[src/rtl/mlp_sample_sequencer_pkg.sv]
// Shared types and constants for the MLP sample sequencer: FSM state encoding,
// default classifier geometry and the saturating increment used by the counters.
package mlp_sample_sequencer_pkg;

  localparam int N_FEAT  = 4;
  localparam int FEAT_W  = 4;
  localparam int CLS_W   = 2;
  localparam int N_CLASS = 3;
  localparam int CNT_W   = 16;

  // Widest counter the shared increment helper supports.
  localparam int SAT_W   = 32;

  typedef enum logic [1:0] {
    LOAD = 2'd0,
    EVAL = 2'd1,
    HOLD = 2'd2
  } seq_state_t;

  function automatic logic [SAT_W-1:0] sat_inc(input logic [SAT_W-1:0] v,
                                               input logic [SAT_W-1:0] max_v);
    return (v >= max_v) ? v : v + 1'b1;
  endfunction

endpackage

[src/rtl/mlp_sample_sequencer_if.sv]
// Feature-stream and result handshakes of the sequencer. The DUT takes the
// slave side; the feature producer / result consumer takes the master side.
interface mlp_sample_sequencer_if #(
  parameter int FEAT_W = 4,
  parameter int CLS_W  = 2
);
  logic              s_valid;
  logic              s_ready;
  logic [FEAT_W-1:0] s_feat;
  logic [CLS_W-1:0]  s_label;
  logic              r_valid;
  logic              r_ready;
  logic [CLS_W-1:0]  r_class;
  logic              r_match;
  logic              r_illegal;

  modport master (
    output s_valid, s_feat, s_label, r_ready,
    input  s_ready, r_valid, r_class, r_match, r_illegal
  );

  modport slave (
    input  s_valid, s_feat, s_label, r_ready,
    output s_ready, r_valid, r_class, r_match, r_illegal
  );
endinterface

[src/rtl/mlp_sample_sequencer_sat_counter.sv]
// Statistics counter that sticks at all-ones instead of wrapping; clear beats
// increment so a cleared result is never counted.
module sat_counter
  import mlp_sample_sequencer_pkg::*;
#(
  parameter int CNT_W = 16
) (
  input  logic             clk,
  input  logic             rst,
  input  logic             clr,
  input  logic             inc,
  output logic [CNT_W-1:0] cnt
);

  localparam logic [SAT_W-1:0] MAX_V = SAT_W'({CNT_W{1'b1}});

  always_ff @(posedge clk) begin
    if (rst || clr)
      cnt <= '0;
    else if (inc)
      cnt <= CNT_W'(sat_inc(SAT_W'(cnt), MAX_V));
  end

endmodule

[src/rtl/mlp_sample_sequencer.sv]
// Packs a feature stream into the classifier input word, samples the class
// index once it settles, holds the result for the consumer and keeps stats.
module mlp_sample_sequencer
  import mlp_sample_sequencer_pkg::*;
#(
  parameter int N_FEAT  = mlp_sample_sequencer_pkg::N_FEAT,
  parameter int FEAT_W  = mlp_sample_sequencer_pkg::FEAT_W,
  parameter int CLS_W   = mlp_sample_sequencer_pkg::CLS_W,
  parameter int N_CLASS = mlp_sample_sequencer_pkg::N_CLASS,
  parameter int CNT_W   = mlp_sample_sequencer_pkg::CNT_W
) (
  input  logic                       clk,
  input  logic                       rst,
  input  logic                       clr,
  mlp_sample_sequencer_if.slave      sif,
  output logic [N_FEAT*FEAT_W-1:0]   cls_inp,
  input  logic [CLS_W-1:0]           cls_out,
  output logic [CNT_W-1:0]           sample_cnt,
  output logic [CNT_W-1:0]           hit_cnt,
  output logic [N_CLASS*CNT_W-1:0]   pred_cnt
);

  localparam int                IDX_W    = (N_FEAT > 1) ? $clog2(N_FEAT) : 1;
  localparam logic [IDX_W-1:0]  LAST_IDX = IDX_W'(N_FEAT - 1);
  // One extra bit so N_CLASS == 2**CLS_W still compares correctly.
  localparam logic [CLS_W:0]    NCLS     = (CLS_W + 1)'(N_CLASS);

  seq_state_t          state, state_nxt;
  logic [IDX_W-1:0]    idx;
  logic [CLS_W-1:0]    label;
  logic                load_fire;
  logic                res_fire;
  logic [N_CLASS-1:0]  pred_inc;

  // ---------------------------------------------------------------- FSM
  always_ff @(posedge clk) begin
    if (rst) state <= LOAD;
    else     state <= state_nxt;
  end

  // Handshake outputs depend on state only: no s_valid->s_ready or
  // r_ready->r_valid combinational path.
  always_comb begin
    state_nxt   = state;
    sif.s_ready = 1'b0;
    sif.r_valid = 1'b0;
    case (state)
      LOAD: begin
        sif.s_ready = 1'b1;
        if (sif.s_valid && (idx == LAST_IDX)) state_nxt = EVAL;
      end
      EVAL: state_nxt = HOLD;
      HOLD: begin
        sif.r_valid = 1'b1;
        if (sif.r_ready) state_nxt = LOAD;
      end
      default: state_nxt = LOAD;
    endcase
  end

  assign load_fire = sif.s_valid && sif.s_ready;
  assign res_fire  = sif.r_valid && sif.r_ready;

  // ----------------------------------------------------------- datapath
  always_ff @(posedge clk) begin
    if (rst) begin
      idx           <= '0;
      label         <= '0;
      cls_inp       <= '0;
      sif.r_class   <= '0;
      sif.r_match   <= 1'b0;
      sif.r_illegal <= 1'b0;
    end else begin
      if (load_fire) begin
        cls_inp[idx*FEAT_W +: FEAT_W] <= sif.s_feat;
        if (idx == LAST_IDX) begin
          idx   <= '0;
          label <= sif.s_label;
        end else begin
          idx   <= idx + 1'b1;
        end
      end
      // Classifier has had the whole EVAL cycle to settle on the stable word.
      if (state == EVAL) begin
        sif.r_class   <= cls_out;
        sif.r_illegal <= ({1'b0, cls_out} >= NCLS);
        sif.r_match   <= (cls_out == label) && ({1'b0, label} < NCLS);
      end
    end
  end

  // ---------------------------------------------------------- statistics
  for (genvar k = 0; k < N_CLASS; k++) begin : g_pred_inc
    assign pred_inc[k] = res_fire && !sif.r_illegal &&
                         ({1'b0, sif.r_class} == (CLS_W + 1)'(k));
  end

  sat_counter #(.CNT_W(CNT_W)) u_sample_cnt (
    .clk (clk),
    .rst (rst),
    .clr (clr),
    .inc (res_fire),
    .cnt (sample_cnt)
  );

  sat_counter #(.CNT_W(CNT_W)) u_hit_cnt (
    .clk (clk),
    .rst (rst),
    .clr (clr),
    .inc (res_fire && sif.r_match),
    .cnt (hit_cnt)
  );

  for (genvar k = 0; k < N_CLASS; k++) begin : g_pred_cnt
    sat_counter #(.CNT_W(CNT_W)) u_pred_cnt (
      .clk (clk),
      .rst (rst),
      .clr (clr),
      .inc (pred_inc[k]),
      .cnt (pred_cnt[k*CNT_W +: CNT_W])
    );
  end

endmodule

[src/flat_wrapper.sv]
// flat-port wrapper written by rule: the top's interface ports become plain ports
module mlp_sample_sequencer_flat import mlp_sample_sequencer_pkg::*;
#(
  parameter int N_FEAT  = mlp_sample_sequencer_pkg::N_FEAT,
  parameter int FEAT_W  = mlp_sample_sequencer_pkg::FEAT_W,
  parameter int CLS_W   = mlp_sample_sequencer_pkg::CLS_W,
  parameter int N_CLASS = mlp_sample_sequencer_pkg::N_CLASS,
  parameter int CNT_W   = mlp_sample_sequencer_pkg::CNT_W
)
  (clk, rst, clr, cls_inp, cls_out, sample_cnt, hit_cnt, pred_cnt, sif_s_valid, sif_s_feat, sif_s_label, sif_r_ready, sif_s_ready, sif_r_valid, sif_r_class, sif_r_match, sif_r_illegal);
  mlp_sample_sequencer_if #(.FEAT_W(FEAT_W), .CLS_W(CLS_W)) sif_i ();
  input  logic clk;
  input  logic rst;
  input  logic clr;
  output logic [N_FEAT*FEAT_W-1:0] cls_inp;
  input  logic [CLS_W-1:0] cls_out;
  output logic [CNT_W-1:0] sample_cnt;
  output logic [CNT_W-1:0] hit_cnt;
  output logic [N_CLASS*CNT_W-1:0] pred_cnt;
  input wire logic [$bits(sif_i.s_valid)-1:0] sif_s_valid;
  input wire logic [$bits(sif_i.s_feat)-1:0] sif_s_feat;
  input wire logic [$bits(sif_i.s_label)-1:0] sif_s_label;
  input wire logic [$bits(sif_i.r_ready)-1:0] sif_r_ready;
  output wire logic [$bits(sif_i.s_ready)-1:0] sif_s_ready;
  output wire logic [$bits(sif_i.r_valid)-1:0] sif_r_valid;
  output wire logic [$bits(sif_i.r_class)-1:0] sif_r_class;
  output wire logic [$bits(sif_i.r_match)-1:0] sif_r_match;
  output wire logic [$bits(sif_i.r_illegal)-1:0] sif_r_illegal;
  assign sif_i.s_valid = sif_s_valid;
  assign sif_i.s_feat = sif_s_feat;
  assign sif_i.s_label = sif_s_label;
  assign sif_i.r_ready = sif_r_ready;
  assign sif_s_ready = sif_i.s_ready;
  assign sif_r_valid = sif_i.r_valid;
  assign sif_r_class = sif_i.r_class;
  assign sif_r_match = sif_i.r_match;
  assign sif_r_illegal = sif_i.r_illegal;
  mlp_sample_sequencer #(.N_FEAT(N_FEAT), .FEAT_W(FEAT_W), .CLS_W(CLS_W), .N_CLASS(N_CLASS), .CNT_W(CNT_W)) u_core (.clk(clk), .rst(rst), .clr(clr), .sif(sif_i), .cls_inp(cls_inp), .cls_out(cls_out), .sample_cnt(sample_cnt), .hit_cnt(hit_cnt), .pred_cnt(pred_cnt));
endmodule
[config.mk]
export PLATFORM = ihp-sg13g2
export DESIGN_NAME = mlp_sample_sequencer_flat
export DESIGN_NICKNAME = d
export VERILOG_FILES = /design/src/rtl/mlp_sample_sequencer_pkg.sv /design/src/rtl/mlp_sample_sequencer_if.sv /design/src/rtl/mlp_sample_sequencer_sat_counter.sv /design/src/rtl/mlp_sample_sequencer.sv /design/src/flat_wrapper.sv
export SDC_FILE = /design/constraint.sdc
export NUM_CORES = 1
export LEC_CHECK = 0
export BUFFER_PORTS_ARGS = -buffer_cell sg13g2_buf_2
export CORE_ASPECT_RATIO = 2
export CORE_MARGIN = 20
export CORE_UTILIZATION = 43
export DETAILED_ROUTE_END_ITERATION = 12
export GPL_ROUTABILITY_DRIVEN = 0
export SLEW_MARGIN = 15
export SYNTH_ARGS = -nofsm -noshare
export SYNTH_HDL_FRONTEND = slang
export SYNTH_HIERARCHICAL = 1
export SYNTH_SLANG_ARGS = --single-unit
[constraint.sdc]
create_clock -name clk -period 1.62 [get_ports clk]
set_input_delay 0.081 -clock clk [delete_from_list [all_inputs] [get_ports clk]]
set_output_delay 0.081 -clock clk [all_outputs]
set_load 0.05 [all_outputs]
[ihp-sg13g2_excerpts/config.mk]
# From ihp-sg13g2/config.mk (excerpt)
# A value set with ?= is a default, which the design's own settings replace.
export DONT_USE_CELLS += \
sg13g2_lgcp_1 \
sg13g2_sighold \
sg13g2_slgcp_1 \
sg13g2_dfrbp_2
export CORE_MARGIN ?= 17.5
export PLACE_DENSITY ?= 0.65
export MIN_ROUTING_LAYER    ?= Metal2
export MAX_ROUTING_LAYER    ?= Metal5
[ihp-sg13g2_excerpts/tech.lef]
# From ihp-sg13g2/lef/sg13g2_tech.lef (excerpt)
LAYER Metal1
  TYPE ROUTING ;
  DIRECTION HORIZONTAL ;
  PITCH 0.42 ;
  WIDTH 0.16 ;
END Metal1
LAYER Metal2
  TYPE ROUTING ;
  DIRECTION VERTICAL ;
  PITCH 0.48 ;
  WIDTH 0.20 ;
END Metal2
LAYER Metal3
  TYPE ROUTING ;
  DIRECTION HORIZONTAL ;
  PITCH 0.42 ;
  WIDTH 0.20 ;
END Metal3
LAYER Metal4
  TYPE ROUTING ;
  DIRECTION VERTICAL ;
  PITCH 0.48 ;
  WIDTH 0.20 ;
END Metal4
LAYER Metal5
  TYPE ROUTING ;
  DIRECTION HORIZONTAL ;
  PITCH 0.42 ;
  WIDTH 0.20 ;
END Metal5
# From ihp-sg13g2/lef/sg13g2_stdcell.lef (excerpt)
SITE CoreSite
  CLASS CORE ;
  SIZE 0.48 BY 3.78 ;
END CoreSite
[ihp-sg13g2_excerpts/setRC.tcl]
# From ihp-sg13g2/setRC.tcl (excerpt)
# Resistance in kohm and capacitance in pF, per um of wire. Final timing uses extracted values instead.
set_layer_rc -layer Metal2 -resistance 2.53519E-03 -capacitance 1.69121E-04
set_layer_rc -layer Metal3 -resistance 1.54329E-03 -capacitance 1.82832E-04
set_layer_rc -layer Metal4 -resistance 6.31424E-04 -capacitance 1.66454E-04
set_layer_rc -layer Metal5 -resistance 6.84051E-04 -capacitance 8.57431E-05
set_wire_rc -signal -resistance 2.07259E-03 -capacitance 1.73072E-04
set_wire_rc -clock -resistance 2.48603E-03 -capacitance 1.44812E-04
[ihp-sg13g2_excerpts/cells.lib]
/* Excerpt of the cell library that the flow read, with its values unchanged. Cells: for some kinds
   of gate, the type with the most total area after synthesis (run 1). Some cells of the worst setup
   path after layout (run 1) are included. Delay tables are given for some arcs of that path, cut to
   the rows and columns near its slews and loads. Where several tables fit an arc's edges, the
   slowest sets its delay; tables that set no delay on this path are left out. The other tables are
   samples, cut to their first index points. Other cells, attributes and tables are omitted. */
/* ihp-sg13g2/lib/sg13g2_stdcell_typ_1p20V_25C.lib */
library (sg13g2_stdcell_typ_1p20V_25C) {
  delay_model : table_lookup;
  capacitive_load_unit (1,pf);
  leakage_power_unit : "1pW";
  time_unit : "1ns";
  voltage_unit : "1V";
  input_threshold_pct_fall : 50;
  input_threshold_pct_rise : 50;
  nom_temperature : 25;
  nom_voltage : 1.2;
  output_threshold_pct_fall : 50;
  output_threshold_pct_rise : 50;
  slew_lower_threshold_pct_fall : 20;
  slew_lower_threshold_pct_rise : 20;
  slew_upper_threshold_pct_fall : 80;
  slew_upper_threshold_pct_rise : 80;
  operating_conditions (sg13g2_stdcell_typ_1p20V_25C) {
    process : 1;
    temperature : 25;
    voltage : 1.2;
  }
  lu_table_template (TIMING_DELAY_7x7ds1) {
    variable_1 : input_net_transition;
    variable_2 : total_output_net_capacitance;
  }
  power_lut_template (passive_POWER_7x1ds1) {
    variable_1 : input_transition_time;
  }
  cell (sg13g2_a21oi_1) {
    area : 9.072;
    cell_leakage_power : 114.477;
    pin (Y) {
      direction : "output";
      function : "!((A1*A2)+B1)";
      max_capacitance : 0.3;
    }
    pin (A1) {
      direction : "input";
      capacitance : 0.00301392;
    }
    pin (A2) {
      direction : "input";
      capacitance : 0.00304949;
    }
    pin (B1) {
      direction : "input";
      capacitance : 0.00287829;
    }
  }
  cell (sg13g2_buf_2) {
    area : 9.072;
    pin (X) {
      direction : "output";
      function : "A";
      max_capacitance : 0.6;
      timing () {
        related_pin : "A";
        timing_sense : positive_unate;
        timing_type : combinational;
        cell_rise (TIMING_DELAY_7x7ds1) {
          index_1 ("0.0966, 0.174, 0.3294");
          index_2 ("0.001, 0.0468");
          values ( \
            "0.0935084, 0.164723", \
            "0.117733, 0.190429", \
            "0.152792, 0.229717" \
          );
        }
      }
    }
    pin (A) {
      direction : "input";
      capacitance : 0.00261926;
    }
  }
  cell (sg13g2_dfrbpq_1) {
    area : 48.9888;
    cell_leakage_power : 510.516;
    pin (Q) {
      direction : "output";
      function : "IQ";
      max_capacitance : 0.3;
    }
    pin (CLK) {
      direction : "input";
      capacitance : 0.00276968;
      internal_power () {
        rise_power (passive_POWER_7x1ds1) {
          index_1 ("0.0186, 0.0966, 0.174");
          values ( \
            "0.0110468, 0.0106605, 0.0106869" \
          );
        }
      }
    }
    pin (D) {
      direction : "input";
      capacitance : 0.00141962;
    }
    pin (RESET_B) {
      direction : "input";
      capacitance : 0.00508666;
    }
    ff (IQ,IQN) {
      clear : "RESET_B'";
      clocked_on : "CLK";
      next_state : "D";
    }
  }
  cell (sg13g2_mux2_1) {
    area : 18.144;
    cell_leakage_power : 246.339;
    pin (X) {
      direction : "output";
      function : "(!S*A0)+(S*A1)";
      max_capacitance : 0.3;
      timing () {
        related_pin : "S";
        timing_sense : negative_unate;
        timing_type : combinational;
        when : "(A0 * !A1)";
        cell_fall (TIMING_DELAY_7x7ds1) {
          index_1 ("0.0186, 0.0966");
          index_2 ("0.001, 0.0234");
          values ( \
            "0.138607, 0.204684", \
            "0.171992, 0.237997" \
          );
        }
      }
    }
    pin (A0) {
      direction : "input";
      capacitance : 0.00278055;
    }
    pin (A1) {
      direction : "input";
      capacitance : 0.00288461;
    }
    pin (S) {
      direction : "input";
      capacitance : 0.00505031;
    }
  }
  cell (sg13g2_nand2_2) {
    area : 10.8864;
    pin (Y) {
      direction : "output";
      function : "!(A*B)";
      max_capacitance : 0.6;
      timing () {
        related_pin : "B";
        timing_sense : negative_unate;
        timing_type : combinational;
        cell_fall (TIMING_DELAY_7x7ds1) {
          index_1 ("0.0966, 0.174");
          index_2 ("0.001, 0.0468, 0.078");
          values ( \
            "0.0573555, 0.170153, 0.237361", \
            "0.0707263, 0.201703, 0.271956" \
          );
        }
      }
    }
    pin (A) {
      direction : "input";
      capacitance : 0.00559162;
    }
    pin (B) {
      direction : "input";
      capacitance : 0.00571313;
    }
  }
  cell (sg13g2_nand4_1) {
    area : 10.8864;
    cell_leakage_power : 91.5718;
    pin (Y) {
      direction : "output";
      function : "!(A*B*C*D)";
      max_capacitance : 0.3;
    }
    pin (A) {
      direction : "input";
      capacitance : 0.00287103;
    }
    pin (B) {
      direction : "input";
      capacitance : 0.00301034;
    }
    pin (C) {
      direction : "input";
      capacitance : 0.00302907;
    }
    pin (D) {
      direction : "input";
      capacitance : 0.00299934;
    }
  }
  cell (sg13g2_nor3_2) {
    area : 16.3296;
    pin (Y) {
      direction : "output";
      function : "!(A+B+C)";
      max_capacitance : 0.6;
      timing () {
        related_pin : "C";
        timing_sense : negative_unate;
        timing_type : combinational;
        cell_rise (TIMING_DELAY_7x7ds1) {
          index_1 ("0.0186, 0.0966, 0.174, 0.3294");
          index_2 ("0.001, 0.0468");
          values ( \
            "0.0462979, 0.253526", \
            "0.0695274, 0.282839", \
            "0.0837911, 0.313448", \
            "0.103388, 0.372808" \
          );
        }
      }
    }
    pin (A) {
      direction : "input";
      capacitance : 0.00575969;
    }
    pin (B) {
      direction : "input";
      capacitance : 0.0057518;
    }
    pin (C) {
      direction : "input";
      capacitance : 0.00557185;
    }
  }
  cell (sg13g2_o21ai_1) {
    area : 9.072;
    cell_leakage_power : 126.64;
    pin (Y) {
      direction : "output";
      function : "!((A1+A2)*B1)";
      max_capacitance : 0.3;
    }
    pin (A1) {
      direction : "input";
      capacitance : 0.00337155;
    }
    pin (A2) {
      direction : "input";
      capacitance : 0.0033406;
    }
    pin (B1) {
      direction : "input";
      capacitance : 0.00320963;
    }
  }
  cell (sg13g2_or4_1) {
    area : 14.5152;
    pin (X) {
      direction : "output";
      function : "(A+B+C+D)";
      max_capacitance : 0.3;
      timing () {
        related_pin : "A";
        timing_sense : positive_unate;
        timing_type : combinational;
        cell_fall (TIMING_DELAY_7x7ds1) {
          index_1 ("0.0186, 0.0966");
          index_2 ("0.0234, 0.039");
          values ( \
            "0.273292, 0.314355", \
            "0.299456, 0.341238" \
          );
        }
      }
    }
    pin (A) {
      direction : "input";
      capacitance : 0.00258785;
    }
    pin (B) {
      direction : "input";
      capacitance : 0.00249715;
    }
    pin (C) {
      direction : "input";
      capacitance : 0.00246439;
    }
    pin (D) {
      direction : "input";
      capacitance : 0.00238229;
    }
  }
}
# Yosys cells after proc, flatten, opt, wreduce, memory -nomap -nowiden
# Index checks and enable logic that the tools add are counted.
# W data, S select, Z words.
# word_totals
register_bits	106
input_bits	13
output_inout_bits	102
word_cells	68
# op_classes
add_sub_neg	7
order_cmp	7
eq_ne	8
shifts	2
mux	7
bitwise	5
n_reduce_logical	20
# ops
operator	count
$add A16 B1 Y16 const B	5
$ge A16 B16 Y1 const B	5
$neg A4 Y34	1
$shift A4 B34 Y16 const A	1
$shiftx A4 B34 Y16	1
$bwmux W16	1
$reduce_and A2 Y1	7
$logic_and A1 B1 Y1	9
$eq A2 B2 Y1 const B	3
$mux W2	3
$pmux W2 S3	1
$not A1 Y1	5
$eq A2 B1 Y1 const B	2
$logic_not A2 Y1	2
$add A2 B1 Y2 const B	1
$eq A2 B2 Y1	1
$ge A2 B2 Y1 const B	1
$lt A2 B2 Y1 const B	1
$mux W1	2
$ne A2 B1 Y1 const B	1
$ne A2 B2 Y1 const B	1
$logic_not A1 Y1	1
$logic_or A1 B1 Y1	1

# Depth between registers and ports, before layout
# Gate-level depths: netlist (run 1).
# logic_depth
word_depth	6
depth_mapped	10
mapped_depth_nobuf	8

# Modules after synthesis
# Netlist (run 1), hierarchy kept.
# by_module_without_submodules
module	instances	cells_each	area_each_um2	seq_area_each_um2
sat_counter	5	106	1665.6	783.8
mlp_sample_sequencer	1	122	2297.0	1273.7

# Least setup slack after synthesis (run 1)
# No wires, ideal clock.
# synth_timing
kind	register to register
startpoint	register u_core.state[1]
endpoint	register u_core.g_pred_cnt[0].u_pred_cnt.cnt[14]
setup_ns	0.122
t_arrival_ns	1.703
slack_ns	-0.205
stages_incl_launch_ff	10
synth_period_minus_slack_ns	1.825
cell_sequence	dfrbpq_1 > nor2b_1 > nand2_1 > nor4_1 > buf_1 > inv_1 > or4_1 > buf_4 > nor3_2 > mux2_1
# synth_via
elab_chain_cells	6
# synth_rtl
element	line	text
start: declaration	mlp_sample_sequencer.sv:28	seq_state_t state, state_nxt;
start signal: assignment	mlp_sample_sequencer.sv:38	else state <= state_nxt;
$eq A2 B2 Y1	mlp_sample_sequencer.sv:47	case (state)
$mux W1	mlp_sample_sequencer.sv:47	
net sif_r_valid	flat_wrapper.sv:25	output wire logic [$bits(sif_i.r_valid)-1:0] sif_r_valid;
$logic_and A1 B1 Y1	mlp_sample_sequencer.sv:62	assign res_fire = sif.r_valid && sif.r_ready;
$logic_and A1 B1 Y1 (2 in series)	mlp_sample_sequencer.sv:94	assign pred_inc[k] = res_fire && !sif.r_illegal &&
net u_core.pred_inc[0]	mlp_sample_sequencer.sv:33	logic [N_CLASS-1:0] pred_inc;
$reduce_and A2 Y1 (no source line)	n/a	
end signal: assignment	mlp_sample_sequencer_sat_counter.sv:21	cnt <= CNT_W'(sat_inc(SAT_W'(cnt), MAX_V));
end: declaration	mlp_sample_sequencer_sat_counter.sv:12	output logic [CNT_W-1:0] cnt
# The timed path passes the listed nets, and every way through them passes these cells.
# A chain may end at the register's enable or synchronous reset.

# Worst setup path after layout (run 1)
# layout_timing
startpoint	register u_core.state[1]
endpoint	register u_core.g_pred_cnt[1].u_pred_cnt.cnt[14]
# layout_via
elab_chain_cells	6
# layout_rtl
element	line
$eq A2 B2 Y1	mlp_sample_sequencer.sv:47
$mux W1	mlp_sample_sequencer.sv:47
$logic_and A1 B1 Y1	mlp_sample_sequencer.sv:62
$logic_and A1 B1 Y1 (2 in series)	mlp_sample_sequencer.sv:94
net u_core.pred_inc[1]	mlp_sample_sequencer.sv:33
$reduce_and A2 Y1 (no source line)	n/a
end signal: assignment	mlp_sample_sequencer_sat_counter.sv:21
end: declaration	mlp_sample_sequencer_sat_counter.sv:12
# The timed path passes the listed nets, and every way through them passes these cells.

# Cells and area after synthesis (run 1), for the excerpt's cell types
# synth_cells_by_type
lib_cell	count	area_um2
dfrbpq_1	106	5192.8
o21ai_1	60	544.3
a21oi_1	55	499.0
mux2_1	24	435.5
nand4_1	38	413.7
or4_1	20	290.3
nor3_2	10	163.3
buf_2	5	45.4
types not in the excerpt (23)	334	3040.9
all cells	652	10625.1

# Cell delays on the worst setup path of the routed design (run 1)
# Loads are pin plus wire capacitance. Wire resistance can move a delay away from a plain table lookup.
# layout_launch
kind	register to register
launch_clk_at_ns	0.2954
# layout_arcs
lib_cell	pins	edge_in_out	input_wire_delay_ns	in_slew_ns	load_cap_pF	arc_delay_ns	out_arrival_ns
dfrbpq_1	CLK->Q	rise->rise	0.0000	0.0294	0.0080	0.1818	0.4772
nor2b_2	B_N->Y	rise->rise	0.0001	0.0424	0.0224	0.1532	0.6304
nand2_2	B->Y	rise->fall	0.0002	0.1082	0.0196	0.1060	0.7366
nor4_1	D->Y	fall->rise	0.0004	0.0754	0.0044	0.1300	0.8670
buf_2	A->X	rise->rise	0.0001	0.1374	0.0295	0.1507	1.0178
inv_1	A->Y	rise->fall	0.0008	0.0719	0.0108	0.0639	1.0825
or4_1	A->X	fall->fall	0.0001	0.0482	0.0281	0.2955	1.3780
nor3_2	C->Y	fall->rise	0.0005	0.1196	0.0074	0.1041	1.4827
mux2_1	S->X	rise->fall	0.0001	0.0948	0.0033	0.1780	1.6609
# layout_path_end
t_arrival_ns	1.6609
required_ns	1.8009
slack_ns	0.1400

==> results of run 1 <==
## per-layer routing
layer	global-route usage (%)	routed length, um	vias to the layer above
Metal1	-	-	2809
Metal2	21.8	12900	2437
Metal3	10.8	9070	178
Metal4	0.102	873	2
Metal5	0	32	-
## kinds of logic after synthesis
group / Yosys count / synth area share, %
AO/OA/AOI/OAI: 122 / 10.8
XOR/XNOR: 1 / 0.137
buffers and inverters: 75 / 5.02
flip-flops: 106 / 48.9
multiplexers: 24 / 4.10
other: 6 / 0.410
AND/OR/NAND/NOR: 318 / 30.7
## area by class of cell
cell class              instances  area [sq um]  share of cell area, %
flip-flops and latches        106          5190                   39.3
multi-input cells             465          4870                   36.9
repair buffers                147          1310                   9.95
tie cells                     106           769                   5.82
clock buffers                  17           749                   5.67
inverters                      51           278                   2.10
clock inverters                 6          32.7                  0.247
## repair_timing
item	CTS	global route
endpoints found under the hold margin	5	0
hold buffers	4	0
setup buffers	0	0
gates resized for setup	1	3
setup endpoints to repair	1	13
gates cloned	0	0
## worst max-delay path, cell delays in order, from the launching register on
cell      delay [ns]
dfrbpq_1        0.18
nor2b_2         0.15
nand2_2         0.11
nor4_1          0.13
buf_2           0.15
inv_1           0.06
or4_1           0.30
nor3_2          0.10
mux2_1          0.18
## power by group
part           internal, mW  total, mW  switching, mW
Clock                  1.49       2.27          0.778
Combinational        0.0569      0.177          0.120
Sequential             3.57       3.57        0.00809
Total                  5.11       6.02          0.906
## worst max path at each step
stage	end	slack, ns	cells past startpoint
finish	u_core/g_pred_cnt[1].u_pred_cnt/cnt[14]	0.14	8
global route	u_core/g_pred_cnt[1].u_pred_cnt/cnt[14]	0.02	8
CTS	u_core/g_pred_cnt[0].u_pred_cnt/cnt[13]	0.02	8
detailed placement	u_core/g_pred_cnt[0].u_pred_cnt/cnt[13]	0.007	8
global placement	u_core/g_pred_cnt[0].u_pred_cnt/cnt[14]	0.09	8
floorplan	u_core/u_hit_cnt/cnt[14]	0.003	10
## registers in the layout, indices dropped and copies added (netlist names)
signal	flops
u_core/cls_inp	16
u_core/g_pred_cnt.u_pred_cnt/cnt	48
u_core/idx	2
u_core/label	2
u_core/sif.r_class	2
u_core/sif.r_illegal	1
u_core/sif.r_match	1
u_core/state	2
u_core/u_hit_cnt/cnt	16
u_core/u_sample_cnt/cnt	16
## cell usage in the layout (no fill, tap or decap), drive strengths merged
master       instances
a21o                 1
a21oi               55
a221oi               6
and2                22
and3                10
and4                15
buf                160
dfrbpq             106
dlygate4sd3          4
inv                 57
mux2                24
nand2               31
nand2b               2
nand3               28
nand3b              11
nand4               38
nor2                51
nor2b               28
nor3                29
nor4                 8
o21ai               60
or2                  5
or3                 15
or4                 25
tiehi              106
xnor2                1
==> summary.md, run 1 <==
| Metric | Value |
|---|---|
| Routed wire length | 22900 um |
| Status | finished with violations |
| Diode count | 0 |
| Max-fanout violation count | 1 |
| Die H | 262 um |
| H-tree levels | 4 |
| Max cap viols | 0 |
| # fillers | 1399 |
| First-pass GRT wire length | 35800 um |
| Total gr overflow | 0 |
| Synthesized area | 0.0106 sq mm |
| # port buffers | 114 |
| Area of the die | 0.0396 sq mm |
| Yosys reg bits | 106 |
| Boundary Pins | 115 |
| Final worst path period share | 91.4% |
| DP Cell Count | 871 |
| Hold WC Path Type | in2reg |
| Gr usage total | 7.93% |
| Design Area, Final | 0.0132 sq mm |
| Via count | 5426 |
| Pin count of the biggest net entering global routing | 17 |
| Num CTS Buffers | 17 |
| WHS Endpoint | u_core/label[0] |
| Endpoint class of the critical path | flip-flop |
| Peak VDD IR | 7.60 mV |
| R2r setup slk | 0.14 ns |
| Detailed Routing Iterations Pass 1 | 5 |
| Crit Path Max Fanout | 6 |
| Clock skew | 0.00513 ns |
| Area share of the largest cell type after synthesis | 48.9% |
| Slew @ Worst Pin | 0.481 ns |
| Pwr/cell area | 456 mW/mm^2 |
| Max clock buf depth | 2 |
| Top cells by area, synth | dfrbpq_1 (49%), o21ai_1 (5.1%), a21oi_1 (4.7%), mux2_1 (4.1%), nand4_1 (3.9%) |
| Clk Latency, worst-skew pair | 0.30 ns |
| Post-DP Area | 0.0123 sq mm |
| Core Util, Final | 54.3% |
| Final worst hold slack | 0.0575 ns |
| CP startpoint | u_core/state[1] |
| Vias per cell | 6.04 |
| Post-synthesis instance total | 652 |
| Unrepaired setup endpoints after global routing | false |
| Initial antenna violation count | 0 |
| Hold path depth | 3 |
| Starting density of the core | 43.7% |
| Required time of the worst setup path | 1.80 ns |
| Hold Crit Start | sif_s_label[0] |
| Arrival time at the worst endpoint | 1.66 ns |
| Chip width | 151 um |
| Setup Viol. Count Final | 0 |
| Share of layout cells above drive strength 1 | 17.5% |
| Root Buffer Master | buf_8 |
| Row count | 58 |
| Core box area | 0.0243 sq mm |
| Largest area contributor in the netlist | dfrbpq_1 |
| Setup WS pre-CTS | 0.00679 ns |
| Total power draw | 6.02 mW |
| Synth Warn # | 9 |
| Slew HR | 80.8% |
| Crit path setup slack, layout | 0.140 ns |
| Nets | 907 |
| CTS tree | done |
| F_max | 676 MHz |
| Most used DFF post-synth | dfrbpq_1 |
| Crit start category | flip-flop |
| Synth cell count leaders | dfrbpq_1 (106), o21ai_1 (60), a21oi_1 (55) |
| Max-slew violations | 0 |
| Post-route ant nets | 0 |
| Failing checks | max-fanout violations |
| Vias in the first global route | 5273 |
| Fin cells | 898 |
| Static Leakage | 749 nW |
| DP HPWL | 17900 um |
| Final Hold Fails | 0 |
| Setup TNS | 0 ns |
| Synth cell types | 31 |
| FF-to-FF path depth | 8 |
| WS Path Type | reg2reg |
| DRC | 0 |
| 1st-iter DRT viols | 343 |
| WL/cell | 25.5 um |
| Tapcells | 0 |
| Seq/Total Area, Yosys | 48.9% |
| Fin crit period | 1.48 ns |
| Worst r2r dst | u_core/g_pred_cnt[1].u_pred_cnt/cnt[14] |
| Avg Cell Area, Syn | 16.3 sq um |
| R2R Path Start | u_core/state[1] |
| Layout area overhead | 24.3% |
| Most instantiated library cell after synthesis | dfrbpq_1 |
| CTS sink count | 106 |
| Clk slew on worst S/H paths | 0.03 ns |
Power figures use the tool's default switching activity.
==> run 2, diff against run 1 <==
--- a/config.mk
+++ b/config.mk
@@ -7,4 +7,5 @@
 export LEC_CHECK = 0
 export BUFFER_PORTS_ARGS = -buffer_cell sg13g2_buf_2
+export CAP_MARGIN = 5
 export CORE_ASPECT_RATIO = 2
 export CORE_MARGIN = 20
==> constraint.sdc (replaced) <==
create_clock -name clk -period 1.62 [get_ports clk]
set_input_delay 0.081 -clock clk [delete_from_list [all_inputs] [get_ports clk]]
set_output_delay 0.081 -clock clk [all_outputs]
set_load 0.01 [all_outputs]
==> summary.md, run 2 (synthesis results as in run 1) <==
| Metric | Value |
|---|---|
| Diode count | 0 (unchanged) |
| Slew @ Worst Pin | 0.477 ns (-0.00392 ns) |
| Peak VDD IR | 4.49 mV (-41%) |
| Most frequent cells in the layout | buf_2 (115), dfrbpq_1 (106), tiehi (106) |
| Unrepaired setup endpoints after global routing | false |
| Core box area | 0.0243 sq mm (unchanged) |
| CTS tree | done |
| Fin crit period | 1.47 ns (-0.00860 ns) |
| Setup TNS | 0 ns (unchanged) |
| First-pass GRT wire length | 34900 um (-2.5%) |
| Endpoint class of the critical path | flip-flop |
| Arrival time at the worst endpoint | 1.65 ns (about the same) |
| F_max | 680 MHz (+0.58%) |
| # fillers | 1421 (+1.6%) |
| Routed wire length | 22300 um (-2.5%) |
| Largest reg by FF count | u_core/g_pred_cnt.u_pred_cnt/cnt |
| Clock skew | 0.00408 ns (-0.00105 ns) |
| Setup bufs post-CTS | 0 (unchanged) |
| Num CTS Buffers | 17 (unchanged) |
| Max-slew violations | 0 (unchanged) |
| Static Leakage | 744 nW (-0.60%) |
| Detailed Routing Iterations Pass 1 | 4 (-1) |
| Layout area overhead | 24.2% (about the same) |
| 1st-iter DRT viols | 378 (+10%) |
| Final worst path period share | 90.8% (-0.53 points) |
| Post-route ant nets | 0 (unchanged) |
| Crit Path Max Fanout | 6 (unchanged) |
| Critical Path, Cell by Cell | nor2b_1 -> nand2_2 -> nor4_1 -> buf_1 -> inv_1 -> or4_1 -> nor3_2 -> mux2_1 |
| WS Path Type | reg2reg |
| Slew HR | 81.0% (+0.16 points) |
| H-tree levels | 4 (unchanged) |
| Pwr/cell area | 453 mW/mm^2 (-0.62%) |
| Root Buffer Master | buf_8 |
| Area of the die | 0.0396 sq mm (unchanged) |
| Initial antenna violation count | 0 (unchanged) |
| Vias per cell | 6.06 (+0.29%) |
| Via count | 5442 (+0.29%) |
| Core Util, Final | 54.3% (about the same) |
| Starting density of the core | 43.7% (unchanged) |
| Die H | 262 um (unchanged) |
| CTS sink count | 106 (unchanged) |
| Max clock buf depth | 2 (unchanged) |
| Boundary Pins | 115 (unchanged) |
| Total gr overflow | 0 (unchanged) |
| Max cap viols | 0 (unchanged) |
| Row count | 58 (unchanged) |
| DRC | 0 (unchanged) |
| Tapcells | 0 (unchanged) |
| Slowest stage delay, CP | 0.29 ns (about the same) |
| Crit-path slowest cell | or4_1 |
| Max reg flops | 48 (unchanged) |
| Chip width | 151 um (unchanged) |
| Setup Viol. Count Final | 0 (unchanged) |
| Status | finished with violations |
| Max-fanout violation count | 1 (unchanged) |
| WL/cell | 24.9 um (-2.5%) |
| Nets | 907 (unchanged) |
| Hold WC Path Type | in2reg |
| Final Hold Fails | 0 (unchanged) |
| # port buffers | 114 (unchanged) |
| Required time of the worst setup path | 1.80 ns (about the same) |
| Share of layout cells above drive strength 1 | 17.4% (-0.11 points) |
| Clk slew on worst S/H paths | 0.03 ns (about the same) |
| DP HPWL | 17700 um (-1.2%) |
| Commonest non-fill, non-tap cell in the layout | buf_2 |
| Vias in the first global route | 5098 (-3.3%) |
| Pin count of the biggest net entering global routing | 17 (unchanged) |
| Clk Latency, worst-skew pair | 0.30 ns (about the same) |
| Gr usage total | 7.73% (-0.20 points) |
| Failing checks | max-fanout violations |
| Crit start category | flip-flop |
==> run 2: worst max-delay path, delay by kind of cell (launching register included) <==
kind | cells | cell delay [ns]
simple gates | 5 | 0.75
buf+inv | 2 | 0.24
mux | 1 | 0.18
flops | 1 | 0.18
==> run 2: layout make-up <==
cell class	count	area (sq um)	area share [%]
Sequential cell	106	5190	39.3
Multi-Input combinational cell	465	4870	36.9
Timing Repair Buffer	147	1310	9.94
Tie cell	106	769	5.83
Clock buffer	17	749	5.68
Inverter	51	278	2.10
Clock inverter	6	32.7	0.247
==> run 2: stage by stage <==
step | worst slack, ns | hold slack, ns | instance area [sq um] | instances | total power [mW]
floorplan | 0.101 | 0.187 | 11400 | 752 | 3.70
global placement | 0.102 | 0.279 | 12300 | 871 | 3.75
CTS | 0.0798 | 0.0335 | 13200 | 898 | 6.03
finish | 0.149 | 0.0521 | 13200 | 898 | 5.98
detailed placement | 0.0860 | 0.286 | 12300 | 871 | 3.75
global route | 0.0141 | 0.0301 | 13200 | 898 | 6.15
==> run 2: power breakdown <==
group,internal (mW),switching [mW]
sequential,3.57,0.00721
clock,1.49,0.759
combinational,0.0564,0.0982
total,5.11,0.865
==> run 2: final timing paths <==
path | start | to | slack [ns] | cells after the start
min reg2reg | u_core/u_hit_cnt/cnt[10] | u_core/u_hit_cnt/cnt[10] | 0.33 | 2
min | sif_s_label[1] | u_core/label[1] | 0.05 | 3
max | u_core/state[1] | u_core/g_pred_cnt[1].u_pred_cnt/cnt[14] | 0.15 | 8
max reg2reg | u_core/state[1] | u_core/g_pred_cnt[1].u_pred_cnt/cnt[14] | 0.15 | 8
==> run 2: what timing repair did <==
item	4_1_cts	5_1_grt
resized for setup	0	4
hold buffers	4	0
endpoints found under the hold margin	6	0
setup endpoints to repair	0	13
==> run 2: metal layers <==
layer,GRT usage (%),vias up,wire (um)
Metal5,0,-,0
Metal4,0.169,0,936
Metal3,10.7,197,8940
Metal2,21.0,2444,12500
Metal1,-,2801,-
